--- config.mk ---
export PLATFORM = asap7
export DESIGN_NAME = sensor_filter
export DESIGN_NICKNAME = d
export VERILOG_FILES = /design/src/rtl/sensor_filter_pkg.sv /design/src/rtl/sensor_filter_ema_update.sv /design/src/rtl/sensor_filter.sv
export SDC_FILE = /design/constraint.sdc
export NUM_CORES = 1
export LEC_CHECK = 0
export BUFFER_PORTS_ARGS = -buffer_cell BUFx2_ASAP7_75t_R
export CORE_MARGIN = 1
export CORE_UTILIZATION = 35
export CORNER = BC
export CTS_CLUSTER_DIAMETER = 10
export DETAILED_ROUTE_END_ITERATION = 10
export PLACE_DENSITY = 0.59
export SLEW_MARGIN = 40
export SYNTH_ARGS = -nofsm -noshare
export SYNTH_HDL_FRONTEND = slang
export SYNTH_SLANG_ARGS = --single-unit
--- constraint.sdc ---
# times in ps, capacitances in fF
create_clock -name clk -period 650 [get_ports clk]
set_input_delay 65 -clock clk [delete_from_list [all_inputs] [get_ports clk]]
set_output_delay 65 -clock clk [all_outputs]
set_load 5 [all_outputs]
--- src/rtl/sensor_filter_pkg.sv ---
// Shared types and default thresholds for the sensor conditioning stage.
package sensor_filter_pkg;

    typedef enum logic [1:0] {
        IDLE,
        TORQ,
        CURR,
        STAT
    } state_e;

    localparam logic [11:0] BATT_LOW_THR_DEF = 12'hA98;
    localparam logic [11:0] BATT_HYST_DEF    = 12'h040;
    localparam logic [11:0] BRAKE_THR_DEF    = 12'h800;

    typedef struct packed {
        logic [11:0] batt;
        logic [11:0] curr;
        logic [11:0] brake;
        logic [11:0] torque;
    } snap_t;

endpackage

--- src/rtl/sensor_filter_ema_update.sv ---
// Combinational EMA step: acc - acc/2^SHIFT + x, or a direct seed of x.
module ema_update #(
    parameter int SHIFT = 4
) (
    input  logic [11+SHIFT:0] acc,
    input  logic [11:0]       x,
    input  logic              seed,
    output logic [11+SHIFT:0] acc_nxt
);

    localparam int AW = 12 + SHIFT;

    logic [AW-1:0] x_ext;
    logic [AW-1:0] leak;

    assign x_ext = {{SHIFT{1'b0}}, x};
    assign leak  = acc >> SHIFT;

    // Bounded by 4095*2^SHIFT, so no headroom bit is needed.
    assign acc_nxt = seed ? {x, {SHIFT{1'b0}}}
                          : acc - leak + x_ext;

endmodule

--- src/rtl/sensor_filter.sv ---
// Periodic snapshot, torque/current EMAs and battery/brake flags.
// Define SENSOR_FILTER_BATT_HYST_EN for battery-low hysteresis.
module sensor_filter
    import sensor_filter_pkg::*;
#(
    parameter int          SAMPLE_PERIOD = 4096,
    parameter int          SHIFT         = 4,
    parameter logic [11:0] BATT_LOW_THR  = BATT_LOW_THR_DEF,
    parameter logic [11:0] BATT_HYST     = BATT_HYST_DEF,
    parameter logic [11:0] BRAKE_THR     = BRAKE_THR_DEF
) (
    input  logic        clk,
    input  logic        rst_n,
    input  logic [11:0] batt,
    input  logic [11:0] curr,
    input  logic [11:0] brake,
    input  logic [11:0] torque,
    output logic [11:0] avg_torque,
    output logic [11:0] avg_curr,
    output logic        batt_low,
    output logic        brake_active,
    output logic        valid,
    output logic        upd
);

    localparam int TW = (SAMPLE_PERIOD > 2) ? $clog2(SAMPLE_PERIOD) : 2;
    localparam int AW = 12 + SHIFT;
    localparam logic [TW-1:0] TMR_LAST = TW'(SAMPLE_PERIOD - 1);

    state_e        state_q, state_d;
    logic [TW-1:0] tmr_q, tmr_d;
    snap_t         snap_q, snap_d;
    logic [AW-1:0] acc_t_q, acc_t_d;
    logic [AW-1:0] acc_c_q, acc_c_d;
    logic          batt_low_q, batt_low_d;
    logic          brake_active_q, brake_active_d;
    logic          valid_q, valid_d;
    logic          upd_q, upd_d;

    logic          tc;
    logic          sel_curr;
    logic [AW-1:0] ema_acc;
    logic [11:0]   ema_x;
    logic [AW-1:0] ema_nxt;
    logic          batt_below;
    logic          batt_low_new;

    assign tc       = (tmr_q == TMR_LAST);
    assign sel_curr = (state_q == CURR);
    assign ema_acc  = sel_curr ? acc_c_q : acc_t_q;
    assign ema_x    = sel_curr ? snap_q.curr : snap_q.torque;

    ema_update #(
        .SHIFT   (SHIFT)
    ) u_ema (
        .acc     (ema_acc),
        .x       (ema_x),
        .seed    (!valid_q),
        .acc_nxt (ema_nxt)
    );

    assign batt_below = (snap_q.batt < BATT_LOW_THR);

`ifdef SENSOR_FILTER_BATT_HYST_EN
    localparam logic [12:0] BATT_CLR_THR =
        {1'b0, BATT_LOW_THR} + {1'b0, BATT_HYST};

    logic batt_above;

    assign batt_above = ({1'b0, snap_q.batt} >= BATT_CLR_THR);

    always_comb begin
        batt_low_new = batt_low_q;
        unique case (1'b1)
            batt_below: batt_low_new = 1'b1;
            batt_above: batt_low_new = 1'b0;
            default:    batt_low_new = batt_low_q;
        endcase
    end
`else
    assign batt_low_new = batt_below;
`endif

    always_comb begin
        state_d        = state_q;
        tmr_d          = tc ? '0 : tmr_q + 1'b1;
        snap_d         = snap_q;
        acc_t_d        = acc_t_q;
        acc_c_d        = acc_c_q;
        batt_low_d     = batt_low_q;
        brake_active_d = brake_active_q;
        valid_d        = valid_q;
        upd_d          = 1'b0;

        // All four channels latched together so a pass sees one instant.
        if (tc) begin
            snap_d = '{batt: batt, curr: curr,
                       brake: brake, torque: torque};
        end

        unique case (state_q)
            IDLE: begin
                if (tc) state_d = TORQ;
            end
            TORQ: begin
                acc_t_d = ema_nxt;
                state_d = CURR;
            end
            CURR: begin
                acc_c_d = ema_nxt;
                state_d = STAT;
            end
            STAT: begin
                brake_active_d = (snap_q.brake < BRAKE_THR);
                batt_low_d     = batt_low_new;
                valid_d        = 1'b1;
                upd_d          = 1'b1;
                state_d        = IDLE;
            end
            default: state_d = IDLE;
        endcase
    end

    always_ff @(posedge clk or negedge rst_n) begin
        if (!rst_n) begin
            state_q        <= IDLE;
            tmr_q          <= '0;
            snap_q         <= '0;
            acc_t_q        <= '0;
            acc_c_q        <= '0;
            batt_low_q     <= 1'b0;
            brake_active_q <= 1'b0;
            valid_q        <= 1'b0;
            upd_q          <= 1'b0;
        end else begin
            state_q        <= state_d;
            tmr_q          <= tmr_d;
            snap_q         <= snap_d;
            acc_t_q        <= acc_t_d;
            acc_c_q        <= acc_c_d;
            batt_low_q     <= batt_low_d;
            brake_active_q <= brake_active_d;
            valid_q        <= valid_d;
            upd_q          <= upd_d;
        end
    end

    assign avg_torque   = acc_t_q[11+SHIFT:SHIFT];
    assign avg_curr     = acc_c_q[11+SHIFT:SHIFT];
    assign batt_low     = batt_low_q;
    assign brake_active = brake_active_q;
    assign valid        = valid_q;
    assign upd          = upd_q;

endmodule

==> summary.txt, run 1 <==
Setup path
  • Crit Path Max Fanout: 17
  • Critical path buffer and inverter count: 2
  • Crit-path max cell delay: 88 ps
  • R2R depth: 13
  • Critical Path End Type: register
  • Critical-path cell list: NAND2x1, BUFx3, AO21x1, INVx1, FAx1, MAJx2, AO211x2, OA211x2, AO221x1, OA211x2, AO21x1, XNOR2x2, AOI221x1
  • Setup crit start kind: register
  • R2R Path Start: state_q[0]$_DFFE_PN0P_
  • Critical Path Stages: 13
  • Flop-to-flop setup slack: 126 ps
  • CP max-delay cell: FAx1
  • Critical path endpoint: acc_t_q[14]$_DFFE_PN0P_
  • Critical path arrival: 559 ps
  • RR Endpoint: acc_t_q[14]$_DFFE_PN0P_
  • Critical Setup Path Class: reg -> reg
  • Critical path startpoint: state_q[0]$_DFFE_PN0P_
  • Cell family with most CP delay: compound AO/OA/AOI/OAI gates
  • Crit path required time: 684 ps

Route
  • Post-Route WL: 1680 µm
  • Antenna Violating Nets Remaining: 0
  • Drt wl/cell: 2.09 µm
  • TritonRoute pass-1 iters: 3
  • Post-DR vias/cell: 6.78
  • DRC viols: 0
  • DR vias: 5,455
  • Initial DRC Count: 115

Floorplan
  • Ports: 78
  • FP Rows: 55
  • Initial Util: 35.8%
  • Core area: 224 µm²
  • Die Span Y: 17.1 µm
  • Die width: 17.1 µm
  • DIE AREA: 293 µm²

Placed design
  • Post-DP HPWL: 1230 µm
  • Gpl congestion: 0.554
  • DP Area: 88.6 µm²
  • Buffers on Ports: 63
  • Dpl ws: 133 ps
  • Dpl cells: 789

Logic synthesis
  • Mapped Area: 80.0 µm²
  • Post-synthesis sequential area ratio: 39.8%
  • Yosys reg bits: 84
  • Leading area contributor after synthesis: DFFASRHQNx1
  • Post-Syn Instances: 577
  • Syn avg cell area: 0.139 µm²
  • Post-synth top flop: DFFASRHQNx1
  • Fraction of registers with async set/reset: 100%
  • Yosys warnings: 1
  • Distinct cells, synth: 35
  • Synth top area share: 39.8%
  • Ranking of synthesized cells by area: DFFASRHQNx1 (40%), AO21x1 (9.2%), AND3x1 (4.5%), BUFx2 (4.5%), NOR2x1 (4.0%)

Clocking
  • CTS Buffer Depth: 2
  • CTS tree: done
  • Clock sink count: 84
  • Reg clk slew, reported paths: 22 ps
  • Skew-Pair Late Insertion Delay: 50 ps
  • Post-CTS Resized: 0
  • Post-CTS Hold Fix Bufs: 0
  • CTS Buf Count: 9
  • Clk Tree Root Cell: BUFx4
  • # H-tree levels: 3
  • Setup repair bufs after CTS: 0

Cells and area
  • Register Area: 31.8 µm²
  • Final cell count without fillers: 805
  • Ant. Diodes: 0
  • Final core utilization: 40.3%
  • Most frequent cells in the layout: AO21x1 (84), DFFASRHQNx1 (84), TIEHIx1 (84)
  • Area of the multi-input gates: 41.7 µm²
  • Fin nets: 752
  • Fraction of layout instances using a drive strength above 1: 29.5%
  • Final instance area: 90.3 µm²
  • Layout area overhead: 12.8%
  • # fillers: 1,119

Power and ir drop
  • Pwr Density: 2680 nW/µm²
  • Leak: 51.6 nW
  • VDD IR max: 1.53 mV

STA
  • Final min period: 524 ps
  • Pin slew with the least headroom to its limit: 161 ps
  • Fmax: 1910 MHz
  • Worst rel slew slack: 49.5%
  • Fin crit share: 80.7%
  • Fin worst setup slack: 126 ps
  • Worst Skew: 3.70 ps
  • Final Hold Fails: 0
  • RSZ-0062 raised after global routing: false
  • Final TNS setup: 0 ps
  • Fin. max-slew vios: 0
  • Endpoints failing setup: 0

Global route
  • Global-route wire length before repair: 2650 µm
  • Vias in the first global route: 5,088
  • Gr usage total: 6.92%
  • Largest net degree at the start of global routing: 60
  • Global route total overflow: 0

Job
  • Max_cap viols: 0

Min path
  • Worst min-delay path category: in -> reg

Run status
  • Status: completed
[state kept, by name (all words and copies together) (netlist names)]
name / cells
batt_low: 1
valid: 1
snap_q: 34
brake_active: 1
acc_c_q: 16
acc_t_q: 16
tmr_q: 12
upd: 1
state_q: 2
[layer usage]
metal  GRT usage [%]  routed length, µm  share of wire [%]  vias up
M1                 -                  -                  -     2030
M2              16.7                678                 40     3107
M3              13.7                827                 49      280
M4              2.01                144                8.6       38
M5              1.42                 28                1.7        0
M6                 0                  0                  0        0
M7                 0                  0                  0        -
[cell type report]
type,instances,share of cell area [%]
multi-input cells,385,46.2
repair buffers,71,6.38
clock buffers,10,1.21
inverters,55,2.68
well taps,110,3.55
clock inverters,6,0.598
tie cells,84,4.07
flip-flops and latches,84,35.3
[worst min path at each step]
| stage | from | to | cells after the start |
|---|---|---|---|
| 6_report | batt[5] | snap_q[41]$_DFFE_PN0P_ | 2 |
| 5_1_grt | batt[6] | snap_q[42]$_DFFE_PN0P_ | 2 |
| 4_1_cts | batt[5] | snap_q[41]$_DFFE_PN0P_ | 2 |
| 3_5_place_dp | acc_t_q[1]$_DFFE_PN0P_ | acc_t_q[1]$_DFFE_PN0P_ | 1 |
| 3_3_place_gp | acc_c_q[1]$_DFFE_PN0P_ | acc_c_q[1]$_DFFE_PN0P_ | 1 |
| 2_1_floorplan | acc_c_q[1]$_DFFE_PN0P_ | acc_c_q[1]$_DFFE_PN0P_ | 1 |
[synthesized netlist by cell type, types with 2 or more instances]
master,count
AO21x1,84
DFFASRHQNx1,84
INVx1,54
BUFx2,49
AND3x1,41
NOR2x1,37
AND2x2,36
AOI21x1,23
XOR2x2,19
XNOR2x2,18
NAND2x1,16
OA21x2,15
OR3x1,14
FAx1,12
OAI21x1,12
OR4x1,11
MAJx2,9
OR2x2,7
OA211x2,6
AO211x2,4
AOI211x1,3
BUFx6f,3
AND4x1,2
AO221x1,2
AO31x2,2
AO32x1,2
AOI221x1,2
NAND3x1,2
OR5x1,2
[logic make-up after synthesis]
kind of cell    count (synthesis)  synth area share, %
fa+ha+maj                      21                 4.54
buf+inv                       107                 8.03
compound gates                156                 20.8
flops                          84                 39.8
simple gates                  171                 19.4
other cells                     1               0.0546
xor+xnor                       37                 7.41
[through the flow]
step	total power (W)	hold slack [ps]
6_report	0.000242	25.3
3_5_place_dp	0.000123	38.0
5_1_grt	0.000251	21.6
4_1_cts	0.000244	23.7
3_3_place_gp	0.000123	37.4
2_1_floorplan	0.000114	36.6
[where the power goes]
part	internal, W	switching, W
Clock	0.0000465	0.0000756
Combinational	0.00000375	0.00000962
Sequential	0.000106	0
No activity file was read; power rests on OpenSTA's default activity.
==> run 2: changes to the inputs <==
--- a/config.mk
+++ b/config.mk
@@ -5,6 +5,7 @@
 export SDC_FILE = /design/constraint.sdc
 export NUM_CORES = 1
 export LEC_CHECK = 0
+export ABC_AREA = 1
 export BUFFER_PORTS_ARGS = -buffer_cell BUFx2_ASAP7_75t_R
 export CORE_MARGIN = 1
 export CORE_UTILIZATION = 35
==> constraint.sdc (replaced) <==
# times in ps, capacitances in fF
create_clock -name clk -period 535 [get_ports clk]
set_input_delay 53.5 -clock clk [delete_from_list [all_inputs] [get_ports clk]]
set_output_delay 53.5 -clock clk [all_outputs]
set_load 5 [all_outputs]
==> run 2 against run 1 <==
  * Routed wire length is 13% lower
  * Synthesized cell count is 0.52% higher
  * Synthesized area is 1.6% lower
  * Clock power is 30% higher
  * Die area is 1.4% lower
  * Utilization is 0.068 points higher
  * Non-clock buffer count is 1 lower
  * Critical endpoint is now acc_t_q[10]$_DFFE_PN0P_
  * Global-route usage is 0.46 points lower
  * Combinational power is 22% higher
  * Fmax is 12% higher
  * Hold slack worse by 12 ps
  * Critical path type unchanged
  * Clock-buffer cell count stayed put
==> summary.txt, run 2 <==
Run status
  • Status: completed

Setup path
  • R2R depth: 16
  • CP max-delay cell: DFFASRHQNx1
  • Critical path arrival: 504 ps
  • Critical-path cell list: INVx8, NAND2x2, BUFx3, NAND2x1, OA21x2, INVx1, FAx1, XNOR2x2, OR3x1, NAND2x1, AOI21x1, OAI21x1, XNOR2x2, AO21x1, NOR2x1, AO21x1
  • R2R Path Start: state_q[1]$_DFFE_PN0P_
  • RR Endpoint: acc_t_q[10]$_DFFE_PN0P_
  • Critical Setup Path Class: reg -> reg
  • Crit path required time: 572 ps
  • Crit Path Max Fanout: 26
  • Critical Path End Type: register
  • Crit-path max cell delay: 78 ps
  • Flop-to-flop setup slack: 68 ps
  • Setup crit start kind: register

Logic synthesis
  • Post-synthesis sequential area ratio: 40.4%
  • Post-Syn Instances: 580
  • Top-count cell post-synth: DFFASRHQNx1
  • Mapped Area: 78.7 µm²
  • Yosys reg bits: 84
  • Commonest cells post-synth: DFFASRHQNx1 (84), AO21x1 (82), NOR2x1 (80)
  • Synth top area share: 40.4%
  • Yosys warnings: 1
  • Post-synth top flop: DFFASRHQNx1
  • Fraction of registers with async set/reset: 100%
  • Ranking of synthesized cells by area: DFFASRHQNx1 (40%), AO21x1 (9.1%), NOR2x1 (8.9%), AOI21x1 (4.6%), XOR2x2 (4.5%)
  • Leading area contributor after synthesis: DFFASRHQNx1
  • Distinct cells, synth: 30
  • Syn avg cell area: 0.136 µm²

Min path
  • Hold worst-path end: snap_q[46]$_DFFE_PN0P_
  • Hold wc startpoint: batt[10]
  • Worst min-delay path category: in -> reg
  • WHS Path Cells: 2

STA
  • Final Hold Fails: 0
  • Minimum hold slack: 13.8 ps
  • Worst rel slew slack: 43.1%
  • Final min period: 467 ps
  • Fin. max-slew vios: 0
  • Worst Skew: 4.08 ps
  • Endpoints failing setup: 0
  • Final TNS setup: 0 ps
  • Fin crit share: 87.3%
  • Pin slew with the least headroom to its limit: 182 ps
  • Fmax: 2140 MHz
  • Fin worst setup slack: 68.1 ps
  • RSZ-0062 raised after global routing: false

Floorplan
  • Initial Util: 35.5%
  • FP Rows: 55
  • Die width: 17.0 µm
  • Core area: 222 µm²
  • Ports: 78
  • Die Span Y: 17.0 µm
  • DIE AREA: 289 µm²

Cells and area
  • Top flop regs: snap_q: 34 flops, acc_c_q: 16 flops, acc_t_q: 16 flops
  • Final cell count without fillers: 811
  • Most frequent cells in the layout: DFFASRHQNx1 (84), TIEHIx1 (84), AO21x1 (82)
  • Ant. Diodes: 0
  • Layout area overhead: 14.0%
  • Biggest register: snap_q
  • Max FFs per register: 34
  • Fin nets: 758
  • Fraction of layout instances using a drive strength above 1: 25.5%

Clocking
  • Clk Tree Root Cell: BUFx4
  • # H-tree levels: 3
  • Post-CTS Resized: 0
  • CTS Buffer Depth: 2
  • Post-CTS Hold Fix Bufs: 0
  • Setup repair bufs after CTS: 0
  • CTS Buf Count: 9
  • Clock sink count: 84
  • Skew-Pair Late Insertion Delay: 50 ps
  • Reg clk slew, reported paths: 22 ps
  • CTS tree: done

Route
  • Antenna Violating Nets Remaining: 0
  • Post-Route WL: 1460 µm
  • DR vias: 5,014
  • DRC viols: 0
  • TritonRoute pass-1 iters: 4
  • Post-DR vias/cell: 6.18
  • Initial DRC Count: 104
  • Drt wl/cell: 1.81 µm

Global route
  • Global-route wire length before repair: 2400 µm
  • Largest net degree at the start of global routing: 44
  • Vias in the first global route: 4,897
  • Global route total overflow: 0
  • Gr usage total: 6.46%

Power and ir drop
  • Pwr Density: 3390 nW/µm²
  • Leak: 51.5 nW
  • VDD IR max: 1.43 mV

Placed design
  • Post-DP HPWL: 1120 µm
  • Buffers on Ports: 63
  • Dpl cells: 795
  • Dpl ws: 74.7 ps
  • Gpl congestion: 0.560

Job
  • Max_cap viols: 0
run 2: layout make-up:
type | count | area (µm²)
Inverter | 72 | 3.25
Fill cell | 1183 | 132
Multi-Input combinational cell | 375 | 39.7
Tap cell | 110 | 3.21
Clock inverter | 6 | 1.25
Tie cell | 84 | 3.67
Sequential cell | 84 | 31.8
Timing Repair Buffer | 70 | 5.73
Clock buffer | 10 | 1.15
run 2: per-stage QoR:
step | total power (W) | utilization [%] | cell area [µm²]
6_report | 0.000305 | 40.4 | 89.8
5_1_grt | 0.000316 | 40.4 | 89.8
3_5_place_dp | 0.000150 | 39.3 | 87.4
3_3_place_gp | 0.000150 | 39.0 | 86.7
4_1_cts | 0.000308 | 40.4 | 89.8
2_1_floorplan | 0.000139 | - | 82.4
run 2: power breakdown:
group | internal (W) | switching [W]
Combinational | 0.00000457 | 0.0000118
Clock | 0.0000626 | 0.0000967
Sequential | 0.000129 | 0
Total | 0.000196 | 0.000109
run 2: how the worst max path moves through the flow:
stage	startpoint	end	slack, ps	depth (start not counted)
2_1_floorplan	state_q[1]$_DFFE_PN0P_	acc_t_q[12]$_DFFE_PN0P_	81	19
3_3_place_gp	state_q[1]$_DFFE_PN0P_	acc_t_q[10]$_DFFE_PN0P_	79	16
3_5_place_dp	state_q[1]$_DFFE_PN0P_	acc_t_q[10]$_DFFE_PN0P_	75	16
4_1_cts	state_q[1]$_DFFE_PN0P_	acc_t_q[10]$_DFFE_PN0P_	70	16
5_1_grt	state_q[1]$_DFFE_PN0P_	acc_t_q[10]$_DFFE_PN0P_	50	16
6_report	state_q[1]$_DFFE_PN0P_	acc_t_q[10]$_DFFE_PN0P_	68	16
run 2: metal layers:
| layer | vias up | track usage, % | routed length (µm) |
|---|---|---|---|
| M1 | 1914 | - | - |
| M2 | 2854 | 15.5 | 614 |
| M3 | 214 | 12.7 | 711 |
| M4 | 32 | 1.83 | 106 |
| M5 | 0 | 1.68 | 32 |
| M6 | 0 | 0 | 0 |
| M7 | - | 0 | 0 |
run 2: kinds of logic (layout without fill, tap and decap cells):
family | Yosys count | count (layout) | share of synthesized area, %
simple gates | 173 | 173 | 20.1
compound gates | 149 | 149 | 18.8
buf+inv | 120 | 158 | 9.15
flops | 84 | 84 | 40.4
xor+xnor | 38 | 38 | 7.87
fa+ha+maj | 15 | 15 | 3.61
other cells | 1 | 84 | 0.0555
run 2: worst max-delay path, delay by kind of cell, from the launching register on:
| kind | cells | cell delay, ps |
|---|---|---|
| AO/OA/AOI/OAI | 5 | 78 |
| XOR/XNOR | 2 | 64 |
| adder cells (fa/ha/maj) | 1 | 61 |
| buffers and inverters | 3 | 64 |
| flip-flops | 1 | 78 |
| AND/OR/NAND/NOR | 5 | 96 |
==> run 3: changes to the inputs <==
--- a/config.mk
+++ b/config.mk
@@ -6,13 +6,13 @@
 export NUM_CORES = 1
 export LEC_CHECK = 0
 export ABC_AREA = 1
-export BUFFER_PORTS_ARGS = -buffer_cell BUFx2_ASAP7_75t_R
 export CORE_MARGIN = 1
 export CORE_UTILIZATION = 35
 export CORNER = BC
 export CTS_CLUSTER_DIAMETER = 10
 export DETAILED_ROUTE_END_ITERATION = 10
-export PLACE_DENSITY = 0.59
+export DONT_BUFFER_PORTS = 1
+export PLACE_DENSITY = 0.55
 export SLEW_MARGIN = 40
 export SYNTH_ARGS = -nofsm -noshare
 export SYNTH_HDL_FRONTEND = slang
==> run 3 against run 2 <==
  * Final area down 4.2%
  * Hold slack got worse by 11 ps
  * Clock power is 10% lower
  * Critical path type unchanged
==> summary.txt, run 3 (synthesized netlist as in run 2, its figures left out) <==
Run status
  • Status: completed

Clocking
  • # H-tree levels: 3
  • Setup repair bufs after CTS: 0
  • Clk Tree Root Cell: BUFx4
  • Reg clk slew, reported paths: 21 ps
  • CTS tree: done
  • Clock sink count: 84
  • Post-CTS Hold Fix Bufs: 1
  • Skew-Pair Late Insertion Delay: 49 ps
  • CTS Buffer Depth: 2
  • CTS Buf Count: 9

Cells and area
  • Biggest register: snap_q
  • Most frequent cells in the layout: DFFASRHQNx1 (84), TIEHIx1 (84), AO21x1 (82)
  • Layout area overhead: 9.20%
  • Fin nets: 711
  • Register Area: 31.8 µm²
  • Max FFs per register: 34
  • Ant. Diodes: 0
  • Fraction of layout instances using a drive strength above 1: 20.2%
  • Final instance area: 86.0 µm²
  • # fillers: 1,110
  • Top flop regs: snap_q: 34 flops, acc_c_q: 16 flops, acc_t_q: 16 flops
  • Area of the multi-input gates: 39.7 µm²

Setup path
  • Crit-path max cell delay: 77 ps
  • Crit path required time: 570 ps
  • Critical Setup Path Class: reg -> reg
  • Setup crit start kind: register
  • Critical-path cell list: INVx8, NAND2x2, BUFx6f, BUFx3, OAI21x1, FAx1, XOR2x2, INVx1, NOR2x1, AOI21x1, OAI21x1, XNOR2x2, AO21x1, NOR2x1, AO21x1
  • Critical path buffer and inverter count: 4
  • Critical path arrival: 492 ps
  • Crit Path Max Fanout: 27
  • Critical Path End Type: register
  • CP max-delay cell: DFFASRHQNx1
  • Cell family with most CP delay: buffers and inverters

Route
  • Antenna Violating Nets Remaining: 0
  • DR vias: 4,681
  • TritonRoute pass-1 iters: 4
  • Post-DR vias/cell: 6.13
  • Drt wl/cell: 1.86 µm
  • Initial DRC Count: 178
  • Post-Route WL: 1420 µm
  • DRC viols: 0

Power and ir drop
  • Sequential share of power: 45.4%
  • Pwr Density: 3300 nW/µm²
  • Psw: 0.0000964 W
  • Clock group share of total power: 50.2%
  • Leak: 49.5 nW
  • Comb power frac: 4.3%
  • Internal power: 0.000188 W
  • VDD IR max: 1.20 mV
  • Switch share: 34.0%

STA
  • Endpoints failing setup: 0
  • Fmax: 2190 MHz
  • Fin worst setup slack: 78.0 ps
  • Fin. max-slew vios: 0
  • Worst rel slew slack: 64.0%
  • Final Hold Fails: 0
  • Pin slew with the least headroom to its limit: 115 ps
  • RSZ-0062 raised after global routing: false
  • Final min period: 457 ps
  • Fin crit share: 85.4%
  • Final TNS setup: 0 ps
  • Worst Skew: 3.98 ps

Global route
  • Global-route wire length before repair: 2350 µm
  • Global route total overflow: 0
  • M2 Track Usage GR: 14.7%
  • M3 Use GR: 12.3%
  • GR peak layer: M2
  • Largest net degree at the start of global routing: 85
  • Vias in the first global route: 4,601
  • Gr usage total: 6.40%
  • M4 global-route usage: 2.96%

Placed design
  • Post-DP HPWL: 1110 µm
  • DP Area: 83.2 µm²
  • Gpl congestion: 0.567
  • Buffers on Ports: 0
  • Dpl ws: 79.4 ps

Floorplan
  • Die Span Y: 17.0 µm
  • Ports: 78
  • DIE AREA: 289 µm²
  • Core area: 222 µm²
  • FP Rows: 55
  • Die width: 17.0 µm
  • Initial Util: 35.5%

Job
  • Max_cap viols: 0

Min path
  • Worst min-delay path category: in -> reg
==> run 3: power by group through the flow <==
| stage | clock network, W | logic, W | registers [W] |
|---|---|---|---|
| 6_report | 0.000143 | 0.0000123 | 0.000129 |
| 5_1_grt | 0.000153 | 0.0000135 | 0.000129 |
| 4_1_cts | 0.000145 | 0.0000105 | 0.000129 |
| 3_5_place_dp | 0 | 0.00000546 | 0.000133 |
| 3_3_place_gp | 0 | 0.00000546 | 0.000133 |
| 2_1_floorplan | 0 | 0.00000546 | 0.000133 |
==> run 3: layer usage <==
| metal | share of wire, % | wire, µm |
|---|---|---|
| M7 | 0 | 0 |
| M6 | 0 | 0 |
| M5 | 2.7 | 38 |
| M4 | 8.9 | 127 |
| M3 | 48 | 677 |
| M2 | 41 | 577 |
==> run 3: worst paths after layout <==
| path | slack (ps) | to | depth (start not counted) | startpoint |
|---|---|---|---|---|
| worst max-delay path | 78 | acc_c_q[10]$_DFFE_PN0P_ | 15 | state_q[1]$_DFFE_PN0P_ |
| worst min-delay path | 2 | snap_q[42]$_DFFE_PN0P_ | 1 | batt[6] |
| worst max register to register | 78 | acc_c_q[10]$_DFFE_PN0P_ | 15 | state_q[1]$_DFFE_PN0P_ |
| worst min register to register | 36 | tmr_q[0]$_DFF_PN0_ | 0 | tmr_q[0]$_DFF_PN0_ |
| max in group asynchronous | 491 | acc_c_q[4]$_DFFE_PN0P_ | 1 | rst_n |
| min in group asynchronous | 9 | snap_q[7]$_DFFE_PN0P_ | 1 | rst_n |
==> run 3: layout make-up <==
cell class / count / area share, %
repair buffers: 23 / 3.22
well taps: 110 / 3.73
flip-flops and latches: 84 / 37.0
clock buffers: 11 / 1.36
clock inverters: 5 / 0.492
inverters: 72 / 3.78
multi-input cells: 375 / 46.1
tie cells: 84 / 4.27
==> run 3: worst reg2reg max path, stage by stage, from the launching register on <==
cell         delay [ps]
DFFASRHQNx1          77
INVx8                21
NAND2x2              47
BUFx6f               30
BUFx3                28
OAI21x1              21
FAx1                 60
XOR2x2               33
INVx1                13
NOR2x1               14
AOI21x1              13
OAI21x1              15
XNOR2x2              28
AO21x1               21
NOR2x1                9
AO21x1               13
==> run 3: stage by stage <==
stage / power [W] / hold slack, ps / instances / util, %
finish: 0.000284 / 2.36 / 764 / 38.7
global route: 0.000296 / 0.0263 / 764 / 38.7
CTS: 0.000285 / 0.897 / 752 / 38.3
detailed placement: 0.000139 / 38.1 / 735 / 37.5
global placement: 0.000139 / 36.7 / 730 / 37.0
floorplan: 0.000139 / 35.1 / 663 / -
